<file path="config.mk">
export PLATFORM = asap7
export DESIGN_NAME = topk_tracker_flat
export DESIGN_NICKNAME = d
export VERILOG_FILES = /design/src/rtl/topk_tracker_if.sv /design/src/rtl/topk_tracker.sv /design/src/flat_wrapper.sv
export SDC_FILE = /design/constraint.sdc
export NUM_CORES = 1
export LEC_CHECK = 0
export BUFFER_PORTS_ARGS = -buffer_cell BUFx4_ASAP7_75t_R
export CORE_MARGIN = 1
export CORE_UTILIZATION = 30
export CORNER = WC
export DETAILED_ROUTE_END_ITERATION = 10
export PLACE_DENSITY = 0.47
export SLEW_MARGIN = 20
export SYNTH_ARGS = -nofsm -noshare
export SYNTH_HDL_FRONTEND = slang
export SYNTH_SLANG_ARGS = --single-unit
</file>
<file path="constraint.sdc">
# times in ps, capacitances in fF
create_clock -name clk -period 1220 [get_ports clk]
set_input_delay 122 -clock clk [delete_from_list [all_inputs] [get_ports clk]]
set_output_delay 122 -clock clk [all_outputs]
set_load 1 [all_outputs]
</file>
<file path="src/rtl/topk_tracker_if.sv">
// Sample-stream and read-port bundle for topk_tracker; master drives samples and rank_sel.
// Slave (the tracker) returns the sorted table, per-slot valid bits and the ranked read value.
interface topk_tracker_if #(
  parameter int DATA_WIDTH = 32,
  parameter int K          = 4
);
  localparam int RW = (K > 1) ? $clog2(K) : 1;
  localparam int OW = $clog2(K + 1);

  logic                    din_valid;
  logic [DATA_WIDTH-1:0]   din;
  logic                    clear;
  logic [RW-1:0]           rank_sel;
  logic [DATA_WIDTH-1:0]   dout;
  logic                    dout_valid;
  logic [K*DATA_WIDTH-1:0] topk;
  logic [K-1:0]            topk_valid;
  logic [OW-1:0]           occupancy;

  modport master (
    output din_valid, din, clear, rank_sel,
    input  dout, dout_valid, topk, topk_valid, occupancy
  );

  modport slave (
    input  din_valid, din, clear, rank_sel,
    output dout, dout_valid, topk, topk_valid, occupancy
  );
endinterface

</file>
<file path="src/rtl/topk_tracker.sv">
// Top-K tracker: descending table of the K largest samples; a sample lands one edge later.
// One sample per cycle with no backpressure; read port is combinational from the table.
module topk_tracker #(
  parameter int DATA_WIDTH = 32,
  parameter int K          = 4,
  parameter int SIGNED     = 0,
  parameter int UNIQUE     = 0
) (
  input  logic          clk,
  input  logic          reset,
  topk_tracker_if.slave bus
);
  localparam int OW = $clog2(K + 1);

  logic [DATA_WIDTH-1:0] slot   [K];
  logic [DATA_WIDTH-1:0] slot_n [K];
  logic [K-1:0]          vld, vld_n;
  logic [K-1:0]          ge_v;
  logic                  dup, accept;
  logic [OW-1:0]         occ;

  function automatic logic ge(input logic [DATA_WIDTH-1:0] a, input logic [DATA_WIDTH-1:0] b);
    if (SIGNED != 0) return $signed(a) >= $signed(b);
    else             return a >= b;
  endfunction

  // Table is sorted and valid-contiguous, so ge_v is a prefix of ones; its length is the insert point.
  always_comb begin
    dup = 1'b0;
    for (int i = 0; i < K; i++) begin
      ge_v[i] = vld[i] && ge(slot[i], bus.din);
      dup     = dup | (vld[i] && (slot[i] == bus.din));
    end
    accept = bus.din_valid && !((UNIQUE != 0) && dup);

    for (int i = 0; i < K; i++) slot_n[i] = slot[i];
    vld_n = vld;

    if (bus.clear) begin
      for (int i = 0; i < K; i++) slot_n[i] = '0;
      vld_n = '0;
      if (bus.din_valid) begin
        slot_n[0] = bus.din;
        vld_n[0]  = 1'b1;
      end
    end else if (accept) begin
      // Appending a one keeps valid contiguous; a full table stays all ones.
      vld_n = {vld[K-2:0], 1'b1};
      if (!ge_v[0]) slot_n[0] = bus.din;
      for (int i = 1; i < K; i++) begin
        if (!ge_v[i]) slot_n[i] = ge_v[i-1] ? bus.din : slot[i-1];
      end
    end
  end

  always_ff @(posedge clk or posedge reset) begin
    if (reset) begin
      for (int i = 0; i < K; i++) slot[i] <= '0;
      vld <= '0;
    end else begin
      for (int i = 0; i < K; i++) slot[i] <= slot_n[i];
      vld <= vld_n;
    end
  end

  always_comb begin
    occ = '0;
    for (int i = 0; i < K; i++) occ = occ + OW'(vld[i]);
  end

  always_comb begin
    for (int i = 0; i < K; i++) bus.topk[i*DATA_WIDTH +: DATA_WIDTH] = slot[i];
  end

  assign bus.topk_valid = vld;
  assign bus.occupancy  = occ;
  // Guards rank_sel codes beyond K-1 when K is not a power of two.
  assign bus.dout       = (32'(bus.rank_sel) < 32'(K)) ? slot[bus.rank_sel] : '0;
  assign bus.dout_valid = (32'(bus.rank_sel) < 32'(K)) ? vld[bus.rank_sel] : 1'b0;
endmodule

</file>
<file path="src/flat_wrapper.sv">
// flat-port wrapper written by rule: the top's interface ports become plain ports
module topk_tracker_flat 
#(
  parameter int DATA_WIDTH = 32,
  parameter int K          = 4,
  parameter int SIGNED     = 0,
  parameter int UNIQUE     = 0
)
  (clk, reset, bus_din_valid, bus_din, bus_clear, bus_rank_sel, bus_dout, bus_dout_valid, bus_topk, bus_topk_valid, bus_occupancy);
  topk_tracker_if #(.DATA_WIDTH(DATA_WIDTH), .K(K)) bus_i ();
  input  logic clk;
  input  logic reset;
  input wire logic [$bits(bus_i.din_valid)-1:0] bus_din_valid;
  input wire logic [$bits(bus_i.din)-1:0] bus_din;
  input wire logic [$bits(bus_i.clear)-1:0] bus_clear;
  input wire logic [$bits(bus_i.rank_sel)-1:0] bus_rank_sel;
  output wire logic [$bits(bus_i.dout)-1:0] bus_dout;
  output wire logic [$bits(bus_i.dout_valid)-1:0] bus_dout_valid;
  output wire logic [$bits(bus_i.topk)-1:0] bus_topk;
  output wire logic [$bits(bus_i.topk_valid)-1:0] bus_topk_valid;
  output wire logic [$bits(bus_i.occupancy)-1:0] bus_occupancy;
  assign bus_i.din_valid = bus_din_valid;
  assign bus_i.din = bus_din;
  assign bus_i.clear = bus_clear;
  assign bus_i.rank_sel = bus_rank_sel;
  assign bus_dout = bus_i.dout;
  assign bus_dout_valid = bus_i.dout_valid;
  assign bus_topk = bus_i.topk;
  assign bus_topk_valid = bus_i.topk_valid;
  assign bus_occupancy = bus_i.occupancy;
  topk_tracker #(.DATA_WIDTH(DATA_WIDTH), .K(K), .SIGNED(SIGNED), .UNIQUE(UNIQUE)) u_core (.clk(clk), .reset(reset), .bus(bus_i));
endmodule
</file>
Yosys cells after proc, flatten, opt, wreduce, memory -nomap -nowiden
Index checks and enable logic that the tools add are counted.
{"block": "totals", "ram_bits": 0, "elab_cells": 46, "inputBits": 38, "latch_bits": 0, "romBits": 0, "out_inout_bits": 168, "memories": 0, "reg_bits": 132}
{"block": "classes", "shifts": 0, "mux": 18, "n_mul": 0, "reduce_logical": 9, "div": 0, "eq_ne": 4, "n_bitwise": 1, "n_lt_le_gt_ge": 6, "add_sub_neg": 3}
{"cell": "$mux W32", "count": 10}
{"cell": "$mux W128", "count": 2}
{"cell": "$ge A32 B32 Y1", "count": 4}
{"cell": "$bmux W32 S2", "count": 1}
{"cell": "$mux W4", "count": 2}
{"cell": "$ne A2 B2 Y1 const B", "count": 4}
{"cell": "$reduce_and A2 Y1", "count": 4}
{"cell": "$add A3 B1 Y3", "count": 2}
{"cell": "$logic_and A1 B1 Y1", "count": 4}
{"cell": "$ge A3 B3 Y1 const B", "count": 1}
{"cell": "$lt A2 B3 Y1 const B", "count": 1}
{"cell": "$not A2 Y3", "count": 1}
{"cell": "$add A1 B1 Y2", "count": 1}
{"cell": "$bmux W1 S2", "count": 1}
{"cell": "$mux W1", "count": 2}
{"cell": "$reduce_bool A2 Y1", "count": 1}

Depth between registers and ports, before layout
Gate-level depths: netlist (run 1).
{"block": "depth", "ltp_word": 6, "mapped_depth": 11, "ltp_nobuf": 8}

Least setup slack after synthesis (run 1)
Ideal clock, no wire load.
{"block": "synth_path", "path_type": "in2reg", "start": "in bus_din[29]", "end": "reg u_core.slot, in the netlist u_core.bus.topk[79]", "n_path_buf": 3, "path_slack_ps": 601.7, "setup_ps": 35.4, "t_arrival_ps": 582.9, "path_stages": 10, "required_ps": 1184.6, "path_cell_list": "BUFx6f > XNOR2x1 > OR5x1 > OR3x1 > OR5x1 > OA222x2 > BUFx6f > AOI21x1 > BUFx4f > AO221x2"}
{"block": "synth_via", "elab_chain_cells": 6, "elab_cells_between_ends": 10, "cone_classes": "order compare (2); eq/ne (1); mux (4); reduce/logical (3)"}
{"element": "from (decl)", "line_no": "flat_wrapper.sv:14", "rtl": "input wire logic [$bits(bus_i.din)-1:0] bus_din;"}
{"element": "$ge A32 B32 Y1", "line_no": "topk_tracker.sv:24", "rtl": "else return a >= b;"}
{"element": "$logic_and A1 B1 Y1", "line_no": "topk_tracker.sv:31", "rtl": "ge_v[i] = vld[i] && ge(slot[i], bus.din);"}
{"element": "$mux W32 (2 in a row)", "line_no": "topk_tracker.sv:51", "rtl": "if (!ge_v[i]) slot_n[i] = ge_v[i-1] ? bus.din : slot[i-1];"}
{"element": "$mux W128", "line_no": "topk_tracker.sv:46", "rtl": "end else if (accept) begin"}
{"element": "$mux W128", "line_no": "topk_tracker.sv:39", "rtl": "if (bus.clear) begin"}
{"element": "to (decl)", "line_no": "topk_tracker.sv:15", "rtl": "logic [DATA_WIDTH-1:0] slot [K];"}
Several ways; a longest one is shown, not always the timed one. The select of a mux whose other input is x is not followed.
A chain may end at the register's enable or synchronous reset.

Final worst setup path (run 1)
{"block": "layout_path", "start": "reg u_core.slot, in the netlist u_core.bus.topk[122]", "end": "reg u_core.slot, in the netlist u_core.bus.topk[99]"}
{"block": "layout_via", "elab_chain_cells": 4}
{"element": "$ge A32 B32 Y1", "line_no": "topk_tracker.sv:24"}
{"element": "$logic_and A1 B1 Y1", "line_no": "topk_tracker.sv:31"}
{"element": "$ne A2 B2 Y1 (no line)"}
{"element": "$reduce_and A2 Y1 (no line)"}
No other way between the ends.

==> results of run 1 <==
-- Yosys cell counts (4+ instances only) --
library cell,instances,area share (%)
OA22x2,53,4.7
XOR2x2,15,1.5
AO222x2,4,0.43
DFFASRHQNx1,132,30
OR5x1,9,0.64
AND2x2,29,1.5
AOI21x1,8,0.57
AO21x1,114,6.1
OAI22x1,74,6.6
NAND2x1,77,4.1
OA211x2,46,3.3
INVx1,149,4.0
OAI21x1,9,0.64
XNOR2x2,43,4.2
OR2x2,31,1.7
BUFx3,17,0.91
OR3x1,11,0.59
BUFx6f,11,0.98
BUFx4f,5,0.35
OR4x1,20,1.2
AO221x1,8,0.71
AOI22x1,4,0.35
AO22x1,15,1.2
AND3x1,37,2.0
BUFx2,91,4.0
MAJx2,29,2.3
AND5x1,36,2.6
AO22x2,30,2.7
OA21x2,5,0.31
NOR2x1,81,4.3
AO221x2,30,2.9
-- flip-flops by register name (all words and copies together), names as in the netlist --
register	count
u_core.bus.topk	128
u_core.bus.topk_valid	4
-- logic make-up (layout without fill, tap and decap cells) --
group / count (synthesis) / after routing
other cells: 1 / 132
fa+ha+maj: 30 / 30
compound gates: 411 / 411
buf+inv: 273 / 405
flops: 132 / 132
simple gates: 336 / 336
xor+xnor: 61 / 61
-- worst max-delay path, delay by kind of cell, from the launching register on --
| family | cells | cell delay, ps |
|---|---|---|
| and+or+nand+nor | 4 | 320 |
| AOI/OAI and AO/OA | 3 | 206 |
| DFF | 1 | 115 |
| xor gates and xnor gates | 1 | 72 |
| buffers and inverters | 1 | 111 |
-- worst max-delay path by stage --
| stage | depth (start not counted) | from | slack (ps) | endpoint |
|---|---|---|---|---|
| finish | 9 | u_core.bus.topk[122] | 362 | u_core.bus.topk[99] |
| global route | 9 | u_core.bus.topk[122] | 337 | u_core.bus.topk[99] |
| CTS | 9 | u_core.bus.topk[122] | 365 | u_core.bus.topk[127] |
| detailed placement | 10 | bus_din[27] | 306 | u_core.bus.topk[122] |
| global placement | 10 | bus_din[27] | 310 | u_core.bus.topk[127] |
| floorplan | 1 | reset | 470 | u_core.bus.topk[0] |
-- per-layer routing --
metal  GRT usage [%]  part of all wire (%)
M7                 0                     0
M6                 0                     0
M5              2.95                   3.2
M3              19.8                    48
M4              2.79                   7.5
M2              24.4                    42
-- metrics by stage --
stage	setup WS, ps	power, mW	utilization [%]	hold slack (ps)	cells
2_1_floorplan	470	0.157	-	84.2	1375
5_1_grt	337	0.335	36.0	38.4	1679
3_3_place_gp	310	0.187	34.5	90.9	1643
4_1_cts	365	0.325	35.8	42.1	1675
3_5_place_dp	306	0.187	34.5	90.9	1643
6_report	362	0.323	36.0	40.0	1679
-- cell type report --
class / count / area (µm²) / area share [%]
Tie cell: 132 / 5.77 / 2.96
Tap cell: 172 / 5.02 / 2.57
Timing Repair Buffer: 224 / 23.1 / 11.8
Sequential cell: 132 / 50.0 / 25.7
Clock buffer: 21 / 6.09 / 3.13
Multi-Input combinational cell: 838 / 97.4 / 50.0
Inverter: 149 / 6.60 / 3.39
Clock inverter: 11 / 0.875 / 0.449
-- report_power, final --
part	internal (mW)	total [mW]	switching, mW
Combinational	0.0500	0.102	0.0499
Clock	0.0868	0.137	0.0503
Sequential	0.0724	0.0840	0.0113
Total	0.209	0.323	0.112
==> qor.txt, run 1 <==
PD cells -> 1660 nW/µm²
area delta synth->final -> 18.6%
gr usage total -> 10.2%
worst-case reg-to-reg path depth -> 9
ANT nets after route -> 0
setup TNS -> 0 ps
CTS Hold Buffers Added -> 0
ys flop type -> DFFASRHQNx1
TritonCTS clock tree -> done
vias -> 13800
core area -> 542 µm²
fillcell total -> 2699
post-synthesis compound-gate area fraction -> 31.7%
cells along the critical path -> XNOR2x2 > OR4x1 > OR4x1 > OR4x1 > AO221x1 > AO221x2 > NAND2x2 > BUFx2 > OAI22x1
FMAX -> 1170 MHz
Most Frequent Cell on Critical Path -> OR4x1
Clock transition at path regs -> 19 ps
die area -> 645 µm²
synth unique cells -> 45
final-report max-slew violation count -> 0
initial drt markers -> 444
Synth Register Bits -> 132
Final Hold Viols -> 0
status -> finished, final reports clean
fin area -> 195 µm²
maxcap violations -> 0
most common cell after layout, fill and taps aside -> BUFx4
TritonCTS buffer count -> 17
# H-tree levels -> 4
final wirelength -> 5490 µm
Initial Util -> 30.3%
worst reg2reg startpoint -> u_core.bus.topk[122]
Startpoint Class -> flop
Ant. Diodes -> 0
Slowest cell on crit path -> NAND2x2
HPWL Detailed -> 3860 µm
Setup CP Type -> flop to flop
WL M3 -> 2610 µm
YS warnings -> 1
slew at the pin closest to its max-slew limit -> 255 ps
M2 wire length -> 2290 µm
slowest stage delay, CP -> 130 ps
CTS root buf -> BUFx8
largest net degree at the start of global routing -> 83
VDD IR-drop max -> 0.640 mV
RD Place Congestion -> 0.577
post-route minimum period -> 858 ps
wire per inst -> 3.27 µm
fin crit share -> 70.4%
Placed Area -> 187 µm²
Syn Inst Count -> 1244
Worst EP arrival -> 960 ps
I/O Buffers -> 205
Net count, final -> 1533
clock latency on the worst-skew pair -> 122 ps
post-synthesis xor/xnor area fraction -> 5.98%
simple-gate share of the synthesized area -> 19.1%
layout cell share with drive strength beyond 1 -> 39.0%
Rel. slew slack -> 20.4%
Die Ht -> 25.4 µm
first-pass iteration count of the detailed router -> 4
Seq/Total Area, Yosys -> 30.5%
most frequent cells in the layout -> BUFx4 (204), INVx1 (145), DFFASRHQNx1 (132), TIEHIx1 (132), AO21x1 (113)
Resized cells post-CTS -> 0
Die Width -> 25.4 µm
largest family of logic cells by synthesized area -> compound AO/OA/AOI/OAI gates
vias in the first global route -> 12300
Sink Count -> 132
CP max FO -> 20
worst r2r dst -> u_core.bus.topk[99]
Synth Area per Inst -> 0.132 µm²
first-pass GRT wire length -> 7910 µm
R2R Setup Slk -> 362 ps
gr ovfl total -> 0
area share of fa/ha/maj cells after synthesis -> 2.44%
CP required -> 1322 ps
vias per cell -> 8.23
Async SR Flop Fraction -> 100%
I/O Pins -> 206
postcts setup bufs -> 0
Pleak -> 2370 nW
Post-Syn Area -> 164 µm²
setup repair after global routing missed its margin -> false
WL M4 -> 410 µm
min-delay worst type -> input port to asynchronous set/reset pin
CTS Buffer Depth -> 2
residual DRC count -> 0
crit end category -> flop
row count -> 86
Finish-stage setup viols -> 0
clk_skew -> 12.3 ps
Power figures use the tool's default switching activity.
==> run 2, diff against run 1 <==
==> constraint.sdc (replaced) <==
# times in ps, capacitances in fF
create_clock -name clk -period 890 [get_ports clk]
set_input_delay 89 -clock clk [delete_from_list [all_inputs] [get_ports clk]]
set_output_delay 89 -clock clk [all_outputs]
set_load 1 [all_outputs]
==> run 2 against run 1 <==
  * Die area did not move
  * Global-route usage shrank 0.35 points
  * Total power rose by 38%
  * Clock-buffer cell count increased by 8
  * Fmax is 19% higher
  * Flip-flop and latch count did not move
  * Combinational power rose by 36%
  * Sequential share of layout area about the same
  * Utilization about the same
  * Critical path type unchanged
==> qor.txt, run 2 (synthesized netlist as in run 1, its figures left out) <==
Worst setup endpoint -> u_core.bus.topk[72]
area delta synth->final -> 18.7%
final wirelength -> 5440 µm
vias -> 13800
crit end category -> flop
cells along the critical path -> XNOR2x2 > OR5x1 > OR3x1 > OR5x1 > OA222x2 > BUFx3 > BUFx6f > BUFx12f > AND5x1 > AO221x2
post-route minimum period -> 719 ps
Net count, final -> 1535
I/O Buffers -> 205
final-report max-slew violation count -> 0
Finish-stage setup viols -> 0
VDD IR-drop max -> 0.927 mV
CTS Buffer Depth -> 2
clock latency on the worst-skew pair -> 117 ps
slew at the pin closest to its max-slew limit -> 237 ps
row count -> 86
Setup CP Type -> flop to flop
TritonCTS clock tree -> done
CTS Hold Buffers Added -> 0
R2R Setup Slk -> 171 ps
worst reg2reg startpoint -> u_core.bus.topk[92]
layout cell share with drive strength beyond 1 -> 39.0%
part of the power in the clock network -> 42.8%
first-pass iteration count of the detailed router -> 4
min-delay worst type -> input port to asynchronous set/reset pin
FMAX -> 1390 MHz
TritonCTS buffer count -> 17
vias in the first global route -> 12000
initial drt markers -> 426
I/O Pins -> 206
Initial Util -> 30.3%
core area -> 542 µm²
status -> finished, final reports clean
# H-tree levels -> 4
RD Place Congestion -> 0.577
Slowest cell on crit path -> DFFASRHQNx1
Worst EP arrival -> 820 ps
most frequent cells in the layout -> BUFx4 (204), INVx1 (145), DFFASRHQNx1 (132), TIEHIx1 (132), AO21x1 (113)
Rel. slew slack -> 25.8%
die area -> 645 µm²
Most Frequent Cell on Critical Path -> OR5x1
Pleak -> 2370 nW
Switching Share -> 32.9%
HPWL Detailed -> 3870 µm
Critical path origin -> u_core.bus.topk[92]
largest net degree at the start of global routing -> 71
Die Width -> 25.4 µm
Ant. Diodes -> 0
Startpoint Class -> flop
Clock transition at path regs -> 20 ps
PD cells -> 2280 nW/µm²
CP max FO -> 28
ANT nets after route -> 0
Power Internal -> 0.296 mW
Sw Pwr -> 0.147 mW
residual DRC count -> 0
worst-case reg-to-reg path depth -> 10
Die Ht -> 25.4 µm
Sink Count -> 132
fin crit share -> 80.8%
postcts setup bufs -> 0
max FFs per register -> 128
fillcell total -> 2721
slowest stage delay, CP -> 116 ps
Final Hold Viols -> 0
wire per inst -> 3.24 µm
Flop pwr share -> 25.9%
setup repair after global routing missed its margin -> false
most common cell after layout, fill and taps aside -> BUFx4
gr usage total -> 9.88%
CP required -> 991 ps
first-pass GRT wire length -> 7710 µm
gr ovfl total -> 0
setup TNS -> 0 ps
worst r2r dst -> u_core.bus.topk[72]
CTS root buf -> BUFx8
maxcap violations -> 0
Placed Area -> 188 µm²
clk_skew -> 10.8 ps
Comb power frac -> 31.3%
Resized cells post-CTS -> 0
vias per cell -> 8.23
fin area -> 195 µm²
==> run 2: per-layer routing <==
layer | track usage, % | vias to the layer above | wire length (µm)
M1 | - | 4829 | -
M2 | 23.2 | 8046 | 2250
M3 | 20.0 | 801 | 2640
M4 | 3.04 | 144 | 422
M5 | 1.80 | 0 | 123
M6 | 0 | 0 | 0
M7 | 0 | - | 0
==> run 2: layout make-up <==
cell class	count	area [µm²]	share of cell area (%)
tap	172	5.02	2.57
clock inverter	1	0.0875	0.0448
multi-input combinational	838	97.4	49.9
inverter	149	6.60	3.39
sequential	132	50.0	25.6
clock buffer	29	7.01	3.59
tie	132	5.77	2.96
timing repair buffer	226	23.1	11.9
==> run 2: how the worst min path moves through the flow <==
stage                                     from                    to  depth (start not counted)
after floorplan            u_core.bus.topk[96]   u_core.bus.topk[96]                          1
after global placement    u_core.bus.topk[105]  u_core.bus.topk[105]                          1
after detailed placement   u_core.bus.topk[96]   u_core.bus.topk[96]                          1
after CTS                           bus_din[3]    u_core.bus.topk[3]                          2
after global routing                bus_din[3]    u_core.bus.topk[3]                          2
final                                    reset  u_core.bus.topk[119]                          2
==> run 2: critical path, delay by kind of cell (launching register included) <==
family / cells / cell delay (ps)
flops: 1 / 116
buf+inv: 3 / 144
simple gates: 4 / 247
xor+xnor: 1 / 69
compound gates: 2 / 111
==> run 2: power by group through the flow <==
stage                     sequential (mW)  clock (mW)  combinational, mW
final                               0.115       0.191              0.139
after global placement              0.117           0              0.139
after global routing                0.116       0.198              0.146
after CTS                           0.115       0.193              0.140
after detailed placement            0.117           0              0.139
after floorplan                     0.113           0              0.102
==> run 2: per-stage QoR <==
step,hold WS (ps),std cells,util [%],power [mW],setup slack (ps)
after detailed placement,90.6,1647,34.6,0.256,153
after floorplan,84.2,1375,-,0.215,173
final,31.8,1679,36.0,0.445,171
after global routing,30.1,1679,36.0,0.460,154
after global placement,92.8,1647,34.6,0.256,155
after CTS,30.2,1677,35.9,0.447,172
==> run 3, diff against run 2 <==
--- a/config.mk
+++ b/config.mk
@@ -5,12 +5,13 @@
 export SDC_FILE = /design/constraint.sdc
 export NUM_CORES = 1
 export LEC_CHECK = 0
+export ABC_AREA = 1
 export BUFFER_PORTS_ARGS = -buffer_cell BUFx4_ASAP7_75t_R
 export CORE_MARGIN = 1
 export CORE_UTILIZATION = 30
 export CORNER = WC
 export DETAILED_ROUTE_END_ITERATION = 10
-export PLACE_DENSITY = 0.47
+export PLACE_DENSITY = 0.48
 export SLEW_MARGIN = 20
 export SYNTH_ARGS = -nofsm -noshare
 export SYNTH_HDL_FRONTEND = slang
==> constraint.sdc (replaced) <==
# times in ps, capacitances in fF
create_clock -name clk -period 604 [get_ports clk]
set_input_delay 60.4 -clock clk [delete_from_list [all_inputs] [get_ports clk]]
set_output_delay 60.4 -clock clk [all_outputs]
set_load 1 [all_outputs]
==> run 3 against run 2 <==
  * Synthesized area is 22% higher
  * Cell area is 23% higher
  * Clock-buffer cell count is 6 lower
  * Clock power is 51% higher
  * Fmax is 24% higher
  * Cell count is 38% higher
  * Worst setup slack worse by 150 ps
  * Synthesized cell count is 40% higher
  * Critical path depth is 1 higher
==> qor.txt, run 3 <==
status -> finished, final reports clean
Comb power frac -> 37.9%
HPWL Detailed -> 4840 µm
maxcap violations -> 0
Ant. Diodes -> 0
Final Hold Viols -> 0
Async SR Flop Fraction -> 100%
setup TNS -> 0 ps
ANT nets after route -> 0
fillcell total -> 3469
clock latency on the worst-skew pair -> 121 ps
area delta synth->final -> 19.4%
YS warnings -> 1
Slowest cell on crit path -> DFFASRHQNx1
setup repair after global routing missed its margin -> false
fin crit share -> 96.4%
Flop pwr share -> 22.5%
Power Internal -> 0.441 mW
Sw Pwr -> 0.283 mW
# H-tree levels -> 4
wire per inst -> 2.81 µm
Synth Register Bits -> 132
residual DRC count -> 0
Clock transition at path regs -> 20 ps
ys flop type -> DFFASRHQNx1
initial drt markers -> 213
Switching Share -> 39.0%
Post-Syn Area -> 200 µm²
RD Place Congestion -> 0.565
Buf/Inv on CP -> 1
Pleak -> 2900 nW
TritonCTS buffer count -> 17
cells along the critical path -> XNOR2x2 > NOR2x1 > NAND2x1 > NOR2x1 > NAND2x1 > AOI21x1 > OAI21x1 > AOI21x1 > BUFx5 > NAND2x1 > OAI21x1
I/O Pins -> 206
core area -> 662 µm²
Net count, final -> 2098
part of the power in the clock network -> 39.7%
CP max FO -> 22
most common cell after layout, fill and taps aside -> NOR2x1
slew at the pin closest to its max-slew limit -> 241 ps
final-report max-slew violation count -> 0
Worst EP arrival -> 664 ps
cell taking the most area after synthesis -> DFFASRHQNx1
VDD IR-drop max -> 1.75 mV
final core utilization -> 36.1%
FMAX -> 1720 MHz
clk_skew -> 9.69 ps
WL M4 -> 460 µm
Top delay family on crit path -> simple AND/OR/NAND/NOR gates
count leader, synth -> NOR2x1
vias -> 16500
most frequent cells in the layout -> NOR2x1 (315), OAI21x1 (249), BUFx4 (205), NAND2x1 (204), INVx1 (203)
top cells by count, synth -> NOR2x1 (315), OAI21x1 (249), INVx1 (210)
Rel. slew slack -> 24.5%
first-pass GRT wire length -> 9310 µm
Syn Inst Count -> 1745
synth unique cells -> 26
Die Width -> 27.8 µm
max FFs per register -> 128
Seq/Total Area, Yosys -> 25.0%
vias per cell -> 7.14
row count -> 95
final wirelength -> 6500 µm
Die Ht -> 27.8 µm
top cells by area, synth -> DFFASRHQNx1 (25%), OAI21x1 (14%), NOR2x1 (14%)
min-delay worst type -> input port to flop
post-route minimum period -> 582 ps
TritonCTS clock tree -> done
CTS Buffer Depth -> 2
layout cell share with drive strength beyond 1 -> 24.2%
Sink Count -> 132
Synth Area per Inst -> 0.115 µm²
I/O Buffers -> 205
gr usage total -> 10.1%
Setup CP Type -> flop to flop
slowest stage delay, CP -> 111 ps
M2 wire length -> 2710 µm
gr ovfl total -> 0
Finish-stage setup viols -> 0
PD cells -> 3040 nW/µm²
Initial Util -> 30.3%
fin area -> 239 µm²
Placed Area -> 231 µm²
Synth top area share -> 25.0%
vias in the first global route -> 14600
Most Frequent Cell on Critical Path -> NAND2x1
CTS root buf -> BUFx8
first-pass iteration count of the detailed router -> 4
Startpoint Class -> flop
WL M3 -> 3200 µm
largest net degree at the start of global routing -> 67
die area -> 775 µm²
crit end category -> flop
CP required -> 686 ps
run 3: cell count changes in the layout (fill, tap and decap cells not counted), moves of 54 or more:
cell and delta:
OAI22x1 -60, OAI21x1 +240, AOI21x1 +147, BUFx2 +54
INVx1 +58, NOR2x1 +234, NAND2x1 +127
run 3: cell families (layout without fill, tap and decap cells):
logic type      after synthesis  in the layout  synth area share, %
flops                       132            132                 25.0
simple gates                590            590                 26.0
compound gates              576            576                 31.8
fa+ha+maj                    20             20                 1.35
buf+inv                     357            553                 10.2
other cells                   1            132               0.0218
xor+xnor                     69             69                 5.52
run 3: metal layers:
layer	GRT usage (%)	vias up	part of all wire, %
M6	0	0	0
M5	1.59	0	2.1
M7	0	-	0
M1	-	6018	-
M3	20.6	861	49
M4	2.60	136	7.1
M2	24.4	9480	42
run 3: metrics by stage:
step	hold WS [ps]	std cells	setup slack (ps)	total power, mW
after floorplan	88.1	1876	60.9	0.367
after global placement	100	2274	32.7	0.440
after detailed placement	101	2274	20.2	0.441
after CTS	0.343	2306	15.1	0.732
after global routing	2.52	2310	1.75	0.755
final	8.37	2310	21.9	0.727
run 3: tightest hold or removal path, cell delays in order:
cell     delay, ps
BUFx4           37
AND2x2          31
OAI21x1         11
OAI21x1         10
run 3: final timing paths:
path | from | endpoint | slack (ps) | cells past startpoint
hold reg to reg | u_core.bus.topk[1] | u_core.bus.topk[1] | 101 | 1
hold / removal | bus_din[1] | u_core.bus.topk[1] | 8 | 4
min in group asynchronous | reset | u_core.bus.topk[32] | 23 | 3
max in group asynchronous | reset | u_core.bus.topk[93] | 378 | 4
setup reg to reg | u_core.bus.topk[59] | u_core.bus.topk[53] | 22 | 11
setup / recovery | u_core.bus.topk[59] | u_core.bus.topk[53] | 22 | 11
run 3: area by class of cell:
type,instances,area (µm²),area share (%)
timing repair buffer,304,29.6,12.4
clock buffer,23,6.44,2.69
sequential,132,50.0,20.9
tie,132,5.77,2.41
inverter,217,9.80,4.10
clock inverter,9,0.787,0.329
multi-input combinational,1255,130,54.2
tap,238,6.94,2.90
run 3: timing repair:
item / in CTS / in global routing
hold buffers: 0 / 1
resized for setup: 0 / 4
setup endpoints to repair: 0 / 37
setup buffers: 0 / 1
hold endpoints to repair: 0 / 20
run 3: power groups by stage:
stage | sequential [mW] | combinational, mW | clock [mW]
3_3_place_gp | 0.166 | 0.275 | 0
6_report | 0.163 | 0.275 | 0.288
4_1_cts | 0.163 | 0.276 | 0.292
5_1_grt | 0.164 | 0.290 | 0.301
2_1_floorplan | 0.161 | 0.206 | 0
3_5_place_dp | 0.166 | 0.276 | 0
